==> src/rtl/tlv5618_pkg.sv <==
// Shared definitions for the TLV5618 serial frame receiver: frame field
// positions, R1R0 control codes and the receiver FSM encoding.
package tlv5618_pkg;

    localparam int FrameBits = 16;
    localparam int R1Pos     = 15;
    localparam int SpdPos    = 14;
    localparam int PwrPos    = 13;
    localparam int R0Pos     = 12;
    localparam int DataMsb   = 11;
    localparam int DataLsb   = 0;
    localparam int DataBits  = DataMsb - DataLsb + 1;

    // R1R0 control codes
    typedef enum logic [1:0] {
        CODE_B_BUF  = 2'b00,  // write DAC B and the double buffer
        CODE_BUF    = 2'b01,  // write the double buffer only
        CODE_A_XFER = 2'b10,  // write DAC A, transfer buffer to DAC B
        CODE_RSV    = 2'b11   // reserved
    } code_e;

    typedef enum logic [1:0] {
        ST_WAIT_IDLE = 2'd0,
        ST_IDLE      = 2'd1,
        ST_SHIFT     = 2'd2
    } state_e;

    function automatic code_e frame_code(input logic [FrameBits-1:0] f);
        return code_e'({f[R1Pos], f[R0Pos]});
    endfunction

endpackage

==> src/rtl/tlv5618_rx_sync_edge.sv <==
// Multi-flop synchronizer with rise/fall detection on the synchronized level.
module sync_edge #(
    parameter int   SyncStages = 2,
    parameter logic ResetVal   = 1'b0
) (
    input  logic clk,
    input  logic rst_n,
    input  logic d,
    output logic level,
    output logic rise,
    output logic fall
);

    logic [SyncStages-1:0] sync_q;
    logic                  prev_q;

    always_ff @(posedge clk or negedge rst_n) begin
        if (!rst_n) begin
            sync_q <= {SyncStages{ResetVal}};
            prev_q <= ResetVal;
        end else begin
            sync_q <= {sync_q[SyncStages-2:0], d};
            prev_q <= sync_q[SyncStages-1];
        end
    end

    assign level = sync_q[SyncStages-1];
    assign rise  = level & ~prev_q;
    assign fall  = ~level & prev_q;

endmodule

==> src/rtl/tlv5618_rx.sv <==
// TLV5618 serial frame receiver: oversamples CS/SCLK/DIN, assembles 16-bit
// frames and decodes them into the DAC A / DAC B / double-buffer registers.
module tlv5618_rx
    import tlv5618_pkg::*;
#(
    parameter int SyncStages = 2
) (
    input  logic                clk,
    input  logic                rst_n,
    input  logic                dac_cs_n,
    input  logic                dac_sclk,
    input  logic                dac_din,
    output logic [15:0]         word,
    output logic                word_valid,
    output logic [DataBits-1:0] dac_a,
    output logic [DataBits-1:0] dac_b,
    output logic [DataBits-1:0] buf_q,
    output logic                spd,
    output logic                pwr,
    output logic                frame_err,
    output logic                rsv_err
);

    localparam logic [4:0] FullCount    = 5'(FrameBits);
    localparam logic [4:0] MaxCount     = 5'(FrameBits + 1);
    localparam logic [2:0] SettleCycles = 3'(SyncStages + 1);

    logic cs_level, cs_rise, cs_fall;
    logic sclk_level, sclk_rise, sclk_fall;
    logic din_level, din_rise, din_fall;
    logic unused_sync;

    sync_edge #(.SyncStages(SyncStages), .ResetVal(1'b1)) u_sync_cs (
        .clk(clk), .rst_n(rst_n), .d(dac_cs_n),
        .level(cs_level), .rise(cs_rise), .fall(cs_fall));

    sync_edge #(.SyncStages(SyncStages), .ResetVal(1'b0)) u_sync_sclk (
        .clk(clk), .rst_n(rst_n), .d(dac_sclk),
        .level(sclk_level), .rise(sclk_rise), .fall(sclk_fall));

    sync_edge #(.SyncStages(SyncStages), .ResetVal(1'b0)) u_sync_din (
        .clk(clk), .rst_n(rst_n), .d(dac_din),
        .level(din_level), .rise(din_rise), .fall(din_fall));

    assign unused_sync = ^{sclk_level, sclk_rise, din_rise, din_fall};

    state_e               state_q, state_d;
    logic [4:0]           bit_cnt_q;
    logic [FrameBits-1:0] shreg_q;
    logic [2:0]           settle_q;
    logic                 settled;
    logic                 do_clear, do_shift, do_accept, do_reject;

    // The cs_n synchronizer powers up high; hold off until the real input
    // has propagated so a frame already in progress is never joined.
    always_ff @(posedge clk or negedge rst_n) begin
        if (!rst_n) begin
            settle_q <= '0;
        end else if (settle_q != SettleCycles) begin
            settle_q <= settle_q + 3'd1;
        end
    end

    assign settled = (settle_q == SettleCycles);

    always_ff @(posedge clk or negedge rst_n) begin
        if (!rst_n) begin
            state_q <= ST_WAIT_IDLE;
        end else begin
            state_q <= state_d;
        end
    end

    always_comb begin
        // NOTE: every output of this block is defaulted first so no path infers a latch.
        state_d   = state_q;
        do_clear  = 1'b0;
        do_shift  = 1'b0;
        do_accept = 1'b0;
        do_reject = 1'b0;
        case (state_q)
            ST_WAIT_IDLE: if (settled && cs_level) state_d = ST_IDLE;
            ST_IDLE: begin
                if (cs_fall) begin
                    do_clear = 1'b1;
                    state_d  = ST_SHIFT;
                end
            end
            ST_SHIFT: begin
                // frame end wins over a coincident sclk fall
                if (cs_rise) begin
                    state_d = ST_IDLE;
                    if (bit_cnt_q == FullCount) do_accept = 1'b1;
                    else                        do_reject = 1'b1;
                end else if (sclk_fall) begin
                    do_shift = 1'b1;
                end
            end
            default: state_d = ST_WAIT_IDLE;
        endcase
    end

    always_ff @(posedge clk or negedge rst_n) begin
        if (!rst_n) begin
            shreg_q   <= '0;
            bit_cnt_q <= '0;
        end else if (do_clear) begin
            shreg_q   <= '0;
            bit_cnt_q <= '0;
        end else if (do_shift) begin
            shreg_q <= {shreg_q[FrameBits-2:0], din_level};
            if (bit_cnt_q != MaxCount) bit_cnt_q <= bit_cnt_q + 5'd1;
        end
    end

    always_ff @(posedge clk or negedge rst_n) begin
        if (!rst_n) begin
            word       <= '0;
            word_valid <= 1'b0;
            dac_a      <= '0;
            dac_b      <= '0;
            buf_q      <= '0;
            spd        <= 1'b0;
            pwr        <= 1'b0;
            frame_err  <= 1'b0;
            rsv_err    <= 1'b0;
        end else begin
            word_valid <= do_accept;
            frame_err  <= do_reject;
            rsv_err    <= do_accept && (frame_code(shreg_q) == CODE_RSV);
            if (do_accept) begin
                word <= shreg_q;
                spd  <= shreg_q[SpdPos];
                pwr  <= shreg_q[PwrPos];
                case (frame_code(shreg_q))
                    CODE_B_BUF: begin
                        dac_b <= shreg_q[DataMsb:DataLsb];
                        buf_q <= shreg_q[DataMsb:DataLsb];
                    end
                    CODE_BUF: buf_q <= shreg_q[DataMsb:DataLsb];
                    CODE_A_XFER: begin
                        // NOTE: non-blocking, so dac_b takes buf_q as it was before this frame.
                        dac_a <= shreg_q[DataMsb:DataLsb];
                        dac_b <= buf_q;
                    end
                    default: ;
                endcase
            end
        end
    end

endmodule
==> config.mk <==
export PLATFORM = asap7
export DESIGN_NAME = tlv5618_rx
export DESIGN_NICKNAME = d
export VERILOG_FILES = /design/src/rtl/tlv5618_pkg.sv /design/src/rtl/tlv5618_rx_sync_edge.sv /design/src/rtl/tlv5618_rx.sv
export SDC_FILE = /design/constraint.sdc
export NUM_CORES = 1
export LEC_CHECK = 0
export ABC_AREA = 1
export BUFFER_PORTS_ARGS = -buffer_cell BUFx2_ASAP7_75t_R
export CAP_MARGIN = 40
export CORE_MARGIN = 2
export CORE_UTILIZATION = 50
export CORNER = TC
export DETAILED_ROUTE_END_ITERATION = 10
export HOLD_SLACK_MARGIN = 3.0
export PLACE_DENSITY = 0.69
export SYNTH_ARGS = -nofsm -noshare
export SYNTH_HDL_FRONTEND = slang
export SYNTH_SLANG_ARGS = --single-unit
export TNS_END_PERCENT = 10
==> constraint.sdc <==
# times in ps, capacitances in fF
create_clock -name clk -period 425 [get_ports clk]
set_input_delay 85 -clock clk [delete_from_list [all_inputs] [get_ports clk]]
set_output_delay 85 -clock clk [all_outputs]
set_load 1 [all_outputs]
==> impl_metrics.ini, run 1 <==
[worst_hold_path]
hold_path.class = input pin to register
hold_depth = 1
hold_path_end = u_sync_sclk.sync_q[0]
min_from = dac_sclk

[critical_path]
r2r_start = bit_cnt_q[2]
rr_worst_depth = 7
endpoint_kind = register
cp_slowest_cell = DFFASRHQNx1
reg2reg_to = word[4]
rrSetupSlack_ps = 131
startpoint_type = register
path_max_fanout = 29
cp_data_arrival_time_ps = 341
path_class = register to register
path_cells = NAND2x2 > NOR2x2 > NAND2x2 > NOR2x2 > BUFx3 > NAND2x1 > OA21x2
cpLargestDelayFamily = simple AND/OR/NAND/NOR gates
worstPathRequired_ps = 472
slowest_delay_ps = 91
path_buf_inv = 1

[global_route]
grtUsagem4 = 0.01799
gr-usage-m3 = 0.1277
grt.busiest_layer = M2
gr-usage-all-layers = 0.06370
overflow = 0
grt_pass1_vias = 3854
grt_pass1_wl_mm = 2.004
grt_max_degree = 44
grt_use_m2 = 0.1419

[synthesis]
syn_inst = 465
yosysMostFrequentCell = DFFASRHQNx1
yosys_warnings = 1
avgSynthCellArea_sq_um = 0.1464
synth_commonest_cells = 89 x DFFASRHQNx1, 83 x INVx1, 72 x NOR2x1
async_flop_share = 1.000
synth_top_area_frac = 0.4957
synth_area_sq_um = 68.06
synth_flop_cell = DFFASRHQNx1
yosysSeqAreaShare = 0.4957
synthDistinctLibCells = 27
yosys.area.top_type = DFFASRHQNx1
yosys-top-cells-area = DFFASRHQNx1 50%, NOR2x1 9.3%, OAI21x1 6.3%
synth-seq-cells = 89

[outcome]
status = completed

[timing]
fin_crit_sh = 0.6919
clock.fmax_mhz = 3401
max_slew_margin = 0.5083
tightest_slew_ps = 157.3
rsz0062_at_grt = no
setup_viol = 0
fin_crit_ps = 294.1
skew_ps = 4.462
slew_viol_final = 0
finalSetupTns_ps = 0
hold_violations = 0
hold_ws_ps = 18.42

[job]
drv_cap = 0

[cts]
cts.path.max_buffers = 2
clk_pin_slew_ps = 24
cts.sinks = 89
ctsResizeCount = 0
cts_max_level = 3
cts_hold_buf = 0
cts_made_buffers = 9
root_buffer = BUFx4
cts_setup_buffers = 0
tritoncts = done
clkLatencyLatePin_ps = 65

[finish]
nNetsFinal = 611
multiInputGateArea_sq_um = 26.97
drive_gt1_frac = 0.2422
nFillCells = 719
final_util = 0.5917
final-seq-area_sq_um = 33.74
syn2layout_area_growth_pct = 14.46
antenna_cells = 0
layoutNonFillerInstCount = 695

[placed_design]
dp_cells = 679
hpwl_um = 933.6
globalplace.congestion = 0.5483
portBuffers = 61

[detailed_routing]
drt_iter0_markers = 73
dr_total_vias = 4163
dr.pass1.iters = 4
route.detailed.drc = 0
drt-vias-per-instance = 5.990
wl_mm = 1.244
wl_per_cell_um = 1.790
drt.antenna.violating_nets = 0

[die]
die_y_um = 15.67
start_util = 0.5169
core_area_sq_um = 131.7
die_w_um = 15.67
die_area_sq_um = 245.4
row_count = 42
io-pin-count = 62

[power]
p_per_area_nw_per_um2 = 5313
ir_worst_vdd_uv = 2256
static-leakage-power_uw = 0.06116
worst register-to-register path, stage by stage (launching register included):
cell and delay [ps]:
DFFASRHQNx1 91, NAND2x2 30, NOR2x2 18, NAND2x2 17, NOR2x2 14, BUFx3 46
NAND2x1 37, OA21x2 24
sequential cells by signal, indices dropped and copies added (netlist names), 3 cells and up:
| register | count |
|---|---|
| bit_cnt_q | 5 |
| buf_q | 12 |
| dac_a | 12 |
| dac_b | 12 |
| settle_q | 3 |
| shreg_q | 16 |
| word | 16 |
cells by family after synthesis:
| family | after synthesis | share of synthesized area |
|---|---|---|
| AO/OA/AOI/OAI | 113 | 0.1761 |
| XOR/XNOR | 1 | 0.002356 |
| buffers and inverters | 114 | 0.1073 |
| flip-flops | 89 | 0.4957 |
| other | 1 | 0.0006427 |
| AND/OR/NAND/NOR | 147 | 0.2179 |
stage by stage:
step | total power (uW) | worst slack, ps | area (sq um)
final | 413.9 | 130.9 | 77.90
after global routing | 428.6 | 120.6 | 77.90
after CTS | 416.6 | 132.9 | 77.90
after detailed placement | 262.3 | 133.2 | 76.03
after global placement | 260.3 | 140.9 | 76.03
after floorplan | 257.9 | 171.8 | 71.91
report_power, final:
group	total, uW	switching (uW)	internal (uW)
Sequential	177	17.4	159
Clock	156	79.3	76.9
Combinational	80.9	54.1	26.9
area by class of cell:
cell class                      instances  area share
Clock buffer                           15     0.02302
Clock inverter                          1   0.0009358
Inverter                               89     0.05128
Multi-Input combinational cell        261      0.3462
Sequential cell                        89      0.4331
Tap cell                               84     0.03144
Tie cell                               89     0.04997
Timing Repair Buffer                   67     0.06401
worst max-delay path by stage:
stage	startpoint	end	slack, ps	depth (start not counted)
4_1_cts	state_q[1]	bit_cnt_q[0]	133	5
2_1_floorplan	bit_cnt_q[4]	dac_a[10]	172	7
3_5_place_dp	state_q[1]	bit_cnt_q[0]	133	5
6_report	bit_cnt_q[2]	word[4]	131	7
3_3_place_gp	state_q[1]	bit_cnt_q[3]	141	5
5_1_grt	u_sync_cs.sync_q[1]	bit_cnt_q[0]	121	5
routing by layer:
metal  routed length (um)  part of all wire  up-vias
M3                    619              0.50      203
M4                     97             0.078       47
M7                      0                 0        -
M2                    476              0.38     2315
M1                      -                 -     1598
M6                      0                 0        0
M5                     50             0.040        0
cell usage in the layout, fill, tap and decap left out, types with 7 or more instances in the layout:
cell and instances:
DFFASRHQNx1 89, TIEHIx1 89, INVx1 83, NOR2x1 72
BUFx2 62, OAI21x1 37, AO21x1 33, AOI21x1 27
NAND2x1 26, NOR2x2 18, OA21x2 16, AND2x2 15
BUFx4 9, BUFx3 7
No activity file was read; power rests on OpenSTA's default activity.
==> run 2, diff against run 1 <==
==> constraint.sdc (replaced) <==
# times in ps, capacitances in fF
create_clock -name clk -period 280 [get_ports clk]
set_input_delay 56 -clock clk [delete_from_list [all_inputs] [get_ports clk]]
set_output_delay 56 -clock clk [all_outputs]
set_load 1 [all_outputs]
==> run 2 against run 1 <==
  * Core utilization up 1.7 points
  * Die area unchanged
  * Sequential power up 47%
  * Global-route usage shrank 0.095 points
  * Final area rose by 2.9%
  * Worst setup slack got worse by 120 ps
  * Count of clock-buffer cells in the layout down 1
  * Highest routed layer unchanged
  * Clock skew rose by 0.10 ps
  * Non-clock buffer count rose by 27
  * Maximum frequency grew 9.5%
  * Hold slack lost 4.0 ps
  * First-iteration DRC count rose by 59%
==> impl_metrics.ini, run 2 (synthesis gave the netlist of run 1 again) <==
[outcome]
status = completed

[global_route]
grt_max_degree = 43
grt_pass1_vias = 3958
grt_pass1_wl_mm = 2.001
overflow = 0
gr-usage-all-layers = 0.06275

[cts]
cts_made_buffers = 9
root_buffer = BUFx4
cts.path.max_buffers = 2
clk_pin_slew_ps = 26
cts_max_level = 3
tritoncts = done
clkLatencyLatePin_ps = 64
cts.sinks = 89

[placed_design]
portBuffers = 61
globalplace.congestion = 0.5587
hpwl_um = 950.5

[critical_path]
worstPathRequired_ps = 327
r2r_start = u_sync_cs.sync_q[1]
rr_worst_depth = 6
endpoint_kind = register
path_class = register to register
cp_data_arrival_time_ps = 315
reg2reg_to = shreg_q[8]
rrSetupSlack_ps = 11
path_max_fanout = 10
startpoint_type = register

[die]
start_util = 0.5169
row_count = 42
die_area_sq_um = 245.4
die_w_um = 15.67
io-pin-count = 62
core_area_sq_um = 131.7
die_y_um = 15.67

[detailed_routing]
dr.pass1.iters = 2
dr_total_vias = 4204
drt_iter0_markers = 116
drt.antenna.violating_nets = 0
route.detailed.drc = 0
drt-vias-per-instance = 5.823
wl_per_cell_um = 1.697
wl_mm = 1.225

[power]
power.total_uw = 624.2
p_per_area_nw_per_um2 = 7787
static-leakage-power_uw = 0.06501
ir_worst_vdd_uv = 3004

[timing]
clock.fmax_mhz = 3722
slew_viol_final = 0
finalSetupTns_ps = 0
hold_violations = 0
fin_crit_sh = 0.9595
skew_ps = 4.567
fin_crit_ps = 268.7
setup_viol = 0
tightest_slew_ps = 156.2
max_slew_margin = 0.5118
rsz0062_at_grt = no

[finish]
antenna_cells = 0
syn2layout_area_growth_pct = 17.78
final_cell_mix = 89 x DFFASRHQNx1, 89 x TIEHIx1, 83 x INVx1, 71 x NOR2x1, 70 x BUFx2
largestRegisters = shreg_q: 16 flops, word: 16 flops
nNetsFinal = 638
drive_gt1_frac = 0.2759

[job]
drv_cap = 0

[worst_hold_path]
hold_path.class = input pin to asynchronous set/reset pin
-- run 2: timing repair --
action / in CTS / in global routing
resized for setup: 0 / 1
endpoints found under the setup margin: 0 / 24
hold buffers: 3 / 4
setup buffers: 0 / 6
endpoints found under the hold margin: 3 / 6
-- run 2: how the worst max path moves through the flow --
stage	startpoint	end	slack [ps]
final	u_sync_cs.sync_q[1]	shreg_q[8]	11
after global routing	u_sync_cs.sync_q[1]	dac_b[8]	0.9
after CTS	u_sync_cs.sync_q[1]	shreg_q[10]	3
after detailed placement	u_sync_cs.sync_q[1]	shreg_q[10]	9
after global placement	u_sync_cs.sync_q[1]	dac_b[7]	13
after floorplan	bit_cnt_q[4]	dac_a[10]	27
-- run 2: routing by layer --
metal / wire, um / track usage
M2: 485 / 0.1389
M3: 602 / 0.1252
M6: 0 / 0
M4: 85 / 0.01847
M5: 52 / 0.02388
M7: 0 / 0
-- run 2: where the power goes --
group / total [uW] / internal (uW) / switching (uW) / leakage, uW
registers: 261 / 242 / 19.2 / 0.0130
clock network: 214 / 95.0 / 119 / 0.00191
logic: 149 / 56.6 / 92.8 / 0.0501
-- run 2: area by class of cell --
type / count / area [sq um]
clock buffer: 14 / 1.487
clock inverter: 2 / 0.1458
fill: 718 / 51.50
inverter: 89 / 3.995
multi-input combinational: 261 / 27.03
sequential: 89 / 33.74
tap: 84 / 2.449
tie: 89 / 3.893
timing repair buffer: 94 / 7.421
-- run 2: stage by stage --
step / setup slack, ps / std cells / utilization / area [sq um] / hold slack (ps)
detailed placement: 8.612 / 693 / 0.5882 / 77.43 / 47.26
global placement: 12.79 / 693 / 0.5882 / 77.43 / 47.07
CTS: 3.465 / 712 / 0.6022 / 79.29 / 3.254
global route: 0.9286 / 722 / 0.6089 / 80.16 / 15.65
floorplan: 26.79 / 553 / - / 71.91 / 29.33
finish: 11.34 / 722 / 0.6089 / 80.16 / 14.45
-- run 2: worst max-delay path, stage by stage, from the launching register on --
cell,delay [ps]
DFFASRHQNx1,83
NAND2x1,37
NOR2x2,30
BUFx3,39
NOR2x1,18
AND2x2,23
AO21x1,15
==> run 3, diff against run 2 <==
--- a/config.mk
+++ b/config.mk
@@ -6,7 +6,7 @@
 export NUM_CORES = 1
 export LEC_CHECK = 0
 export ABC_AREA = 1
-export BUFFER_PORTS_ARGS = -buffer_cell BUFx2_ASAP7_75t_R
+export BUFFER_PORTS_ARGS = -buffer_cell BUFx4_ASAP7_75t_R
 export CAP_MARGIN = 40
 export CORE_MARGIN = 2
 export CORE_UTILIZATION = 50
==> constraint.sdc (replaced) <==
# times in ps, capacitances in fF
create_clock -name clk -period 325 [get_ports clk]
set_input_delay 65 -clock clk [delete_from_list [all_inputs] [get_ports clk]]
set_output_delay 65 -clock clk [all_outputs]
set_load 1 [all_outputs]
==> run 3 against run 2 <==
  * Sequential power shrank 11%
  * Global-route usage grew 0.17 points
  * Highest routed layer unchanged
  * Final area increased by 0.53%
  * Count of clock-buffer cells in the layout grew 1
  * Flip-flop and latch count unchanged
  * Final cell count down 2.9%
  * Maximum frequency fell by 4.1%
  * Worst setup slack better by 34 ps
  * Via count is 0.67% lower
  * Clock power hardly changed
==> impl_metrics.ini, run 3 (synthesis gave the netlist of run 1 again) <==
[outcome]
status = completed

[power]
p_int_uw = 360.6
power.net_switching_uw = 197.5
static-leakage-power_uw = 0.06884
sw_frac_of_total = 0.3538
ir_worst_vdd_uv = 2691
p_clk_frac = 0.389
power_frac_seq = 0.414
power_frac_comb = 0.197
p_per_area_nw_per_um2 = 6926

[critical_path]
cp_data_arrival_time_ps = 326
path_max_fanout = 13
path_class = register to register
r2r_start = bit_cnt_q[4]
cpLargestDelayFamily = simple AND/OR/NAND/NOR gates
reg2reg_to = buf_q[7]
worstPathRequired_ps = 371
rrSetupSlack_ps = 45
crit_path_frequent_cell = NOR2x2
endpoint_kind = register
path_buf_inv = 1
rr_worst_depth = 6
startpoint_type = register
path_cells = INVx1 > NAND3x1 > NOR2x2 > NAND3x2 > NOR2x1 > NOR2x2
slowest_delay_ps = 80
cp_slowest_cell = DFFASRHQNx1

[finish]
final_cell_mix = 89 x DFFASRHQNx1, 89 x TIEHIx1, 83 x INVx1, 72 x NOR2x1, 70 x BUFx4
largestRegisters = shreg_q: 16 flops, word: 16 flops
drive_gt1_frac = 0.2496
syn2layout_area_growth_pct = 18.40
nNetsFinal = 618
antenna_cells = 0
nFillCells = 705
fin_area_sq_um = 80.58

[die]
core_area_sq_um = 131.7
die_w_um = 15.67
row_count = 42
die_area_sq_um = 245.4
die_y_um = 15.67
io-pin-count = 62
start_util = 0.5169

[detailed_routing]
drt.antenna.violating_nets = 0
wl_mm = 1.236
route.detailed.drc = 0
drt-vias-per-instance = 5.957
dr_total_vias = 4176
drt_iter0_markers = 103
dr.pass1.iters = 2
wl_per_cell_um = 1.763

[placed_design]
portBuffers = 61
placed_cell_area_sq_um = 78.38
hpwl_um = 943.7
globalplace.congestion = 0.5567

[cts]
tritoncts = done
root_buffer = BUFx4
clkLatencyLatePin_ps = 64
cts_max_level = 3
cts.path.max_buffers = 2
cts_setup_buffers = 0
cts.sinks = 89
ctsResizeCount = 0
cts_made_buffers = 9
clk_pin_slew_ps = 25

[timing]
slew_viol_final = 0
tightest_slew_ps = 131.6
clock.fmax_mhz = 3571
setup_viol = 0
fin_crit_ps = 280.0
hold_violations = 0
skew_ps = 4.186
finalSetupTns_ps = 0
rsz0062_at_grt = no
max_slew_margin = 0.5888
fin_crit_sh = 0.8617

[job]
drv_cap = 0

[global_route]
gr-usage-all-layers = 0.06448
grt_max_degree = 48
grt_pass1_vias = 3965
grt_pass1_wl_mm = 2.037
overflow = 0

[worst_hold_path]
hold_path.class = input pin to asynchronous set/reset pin
-- run 3: changes by cell type in the layout (fill, tap and decap cells not counted) --
cell / change
BUFx6f: +1
NOR2x2: -1
BUFx4: +61
BUFx3: -18
INVx3: -2
BUFx2: -66
BUFx10: +4
NOR2x1: +1
BUFx8: -1
-- run 3: worst reg2reg max path, delay by kind of cell (launching register included) --
kind	cells	stage delay, ps
AND/OR/NAND/NOR	5	155
flip-flops	1	80
buffers and inverters	1	27
-- run 3: worst max-delay path by stage --
stage,startpoint,endpoint,slack (ps),cells past startpoint
after floorplan,bit_cnt_q[4],dac_a[10],72,7
after global placement,bit_cnt_q[4],dac_b[7],51,6
after detailed placement,bit_cnt_q[4],dac_b[8],47,6
after CTS,bit_cnt_q[4],dac_b[10],45,6
after global routing,bit_cnt_q[4],dac_b[8],30,6
final,bit_cnt_q[4],buf_q[7],45,6
-- run 3: final cells by class --
class	instances	area [sq um]	area share
clock buffers	15	1.983	0.02461
inverters	89	3.995	0.04957
multi-input cells	261	26.97	0.3347
flip-flops and latches	89	33.74	0.4187
well taps	84	2.449	0.03040
tie cells	89	3.893	0.04831
repair buffers	74	7.552	0.09372
-- run 3: power groups by stage --
stage / registers (uW) / clock network (uW) / logic, uW
global placement: 237 / 0 / 107
global route: 232 / 232 / 116
finish: 231 / 217 / 110
detailed placement: 237 / 0 / 110
floorplan: 228 / 0 / 109
CTS: 231 / 221 / 110
-- run 3: timing repair --
action | 4_1_cts | 5_1_grt
hold endpoints to repair | 2 | 1
setup endpoints to repair | 0 | 0
hold buffers | 2 | 1
-- run 3: through the flow --
stage	worst slack, ps	power (uW)	cells	hold slack [ps]	util
6_report	44.96	558.1	701	14.01	0.6121
3_3_place_gp	50.82	344.0	683	47.11	0.5953
3_5_place_dp	46.79	346.7	683	47.25	0.5953
5_1_grt	29.85	580.6	701	12.32	0.6121
2_1_floorplan	71.79	337.2	553	38.33	-
4_1_cts	45.16	561.8	700	3.027	0.6115
-- run 3: per-layer routing --
metal / global-route usage / vias to the layer above / wire [um]
M7: 0 / - / 0
M6: 0 / 0 / 0
M5: 0.02521 / 0 / 50
M4: 0.01895 / 46 / 107
M3: 0.1272 / 220 / 612
M2: 0.1440 / 2300 / 467
M1: - / 1610 / -
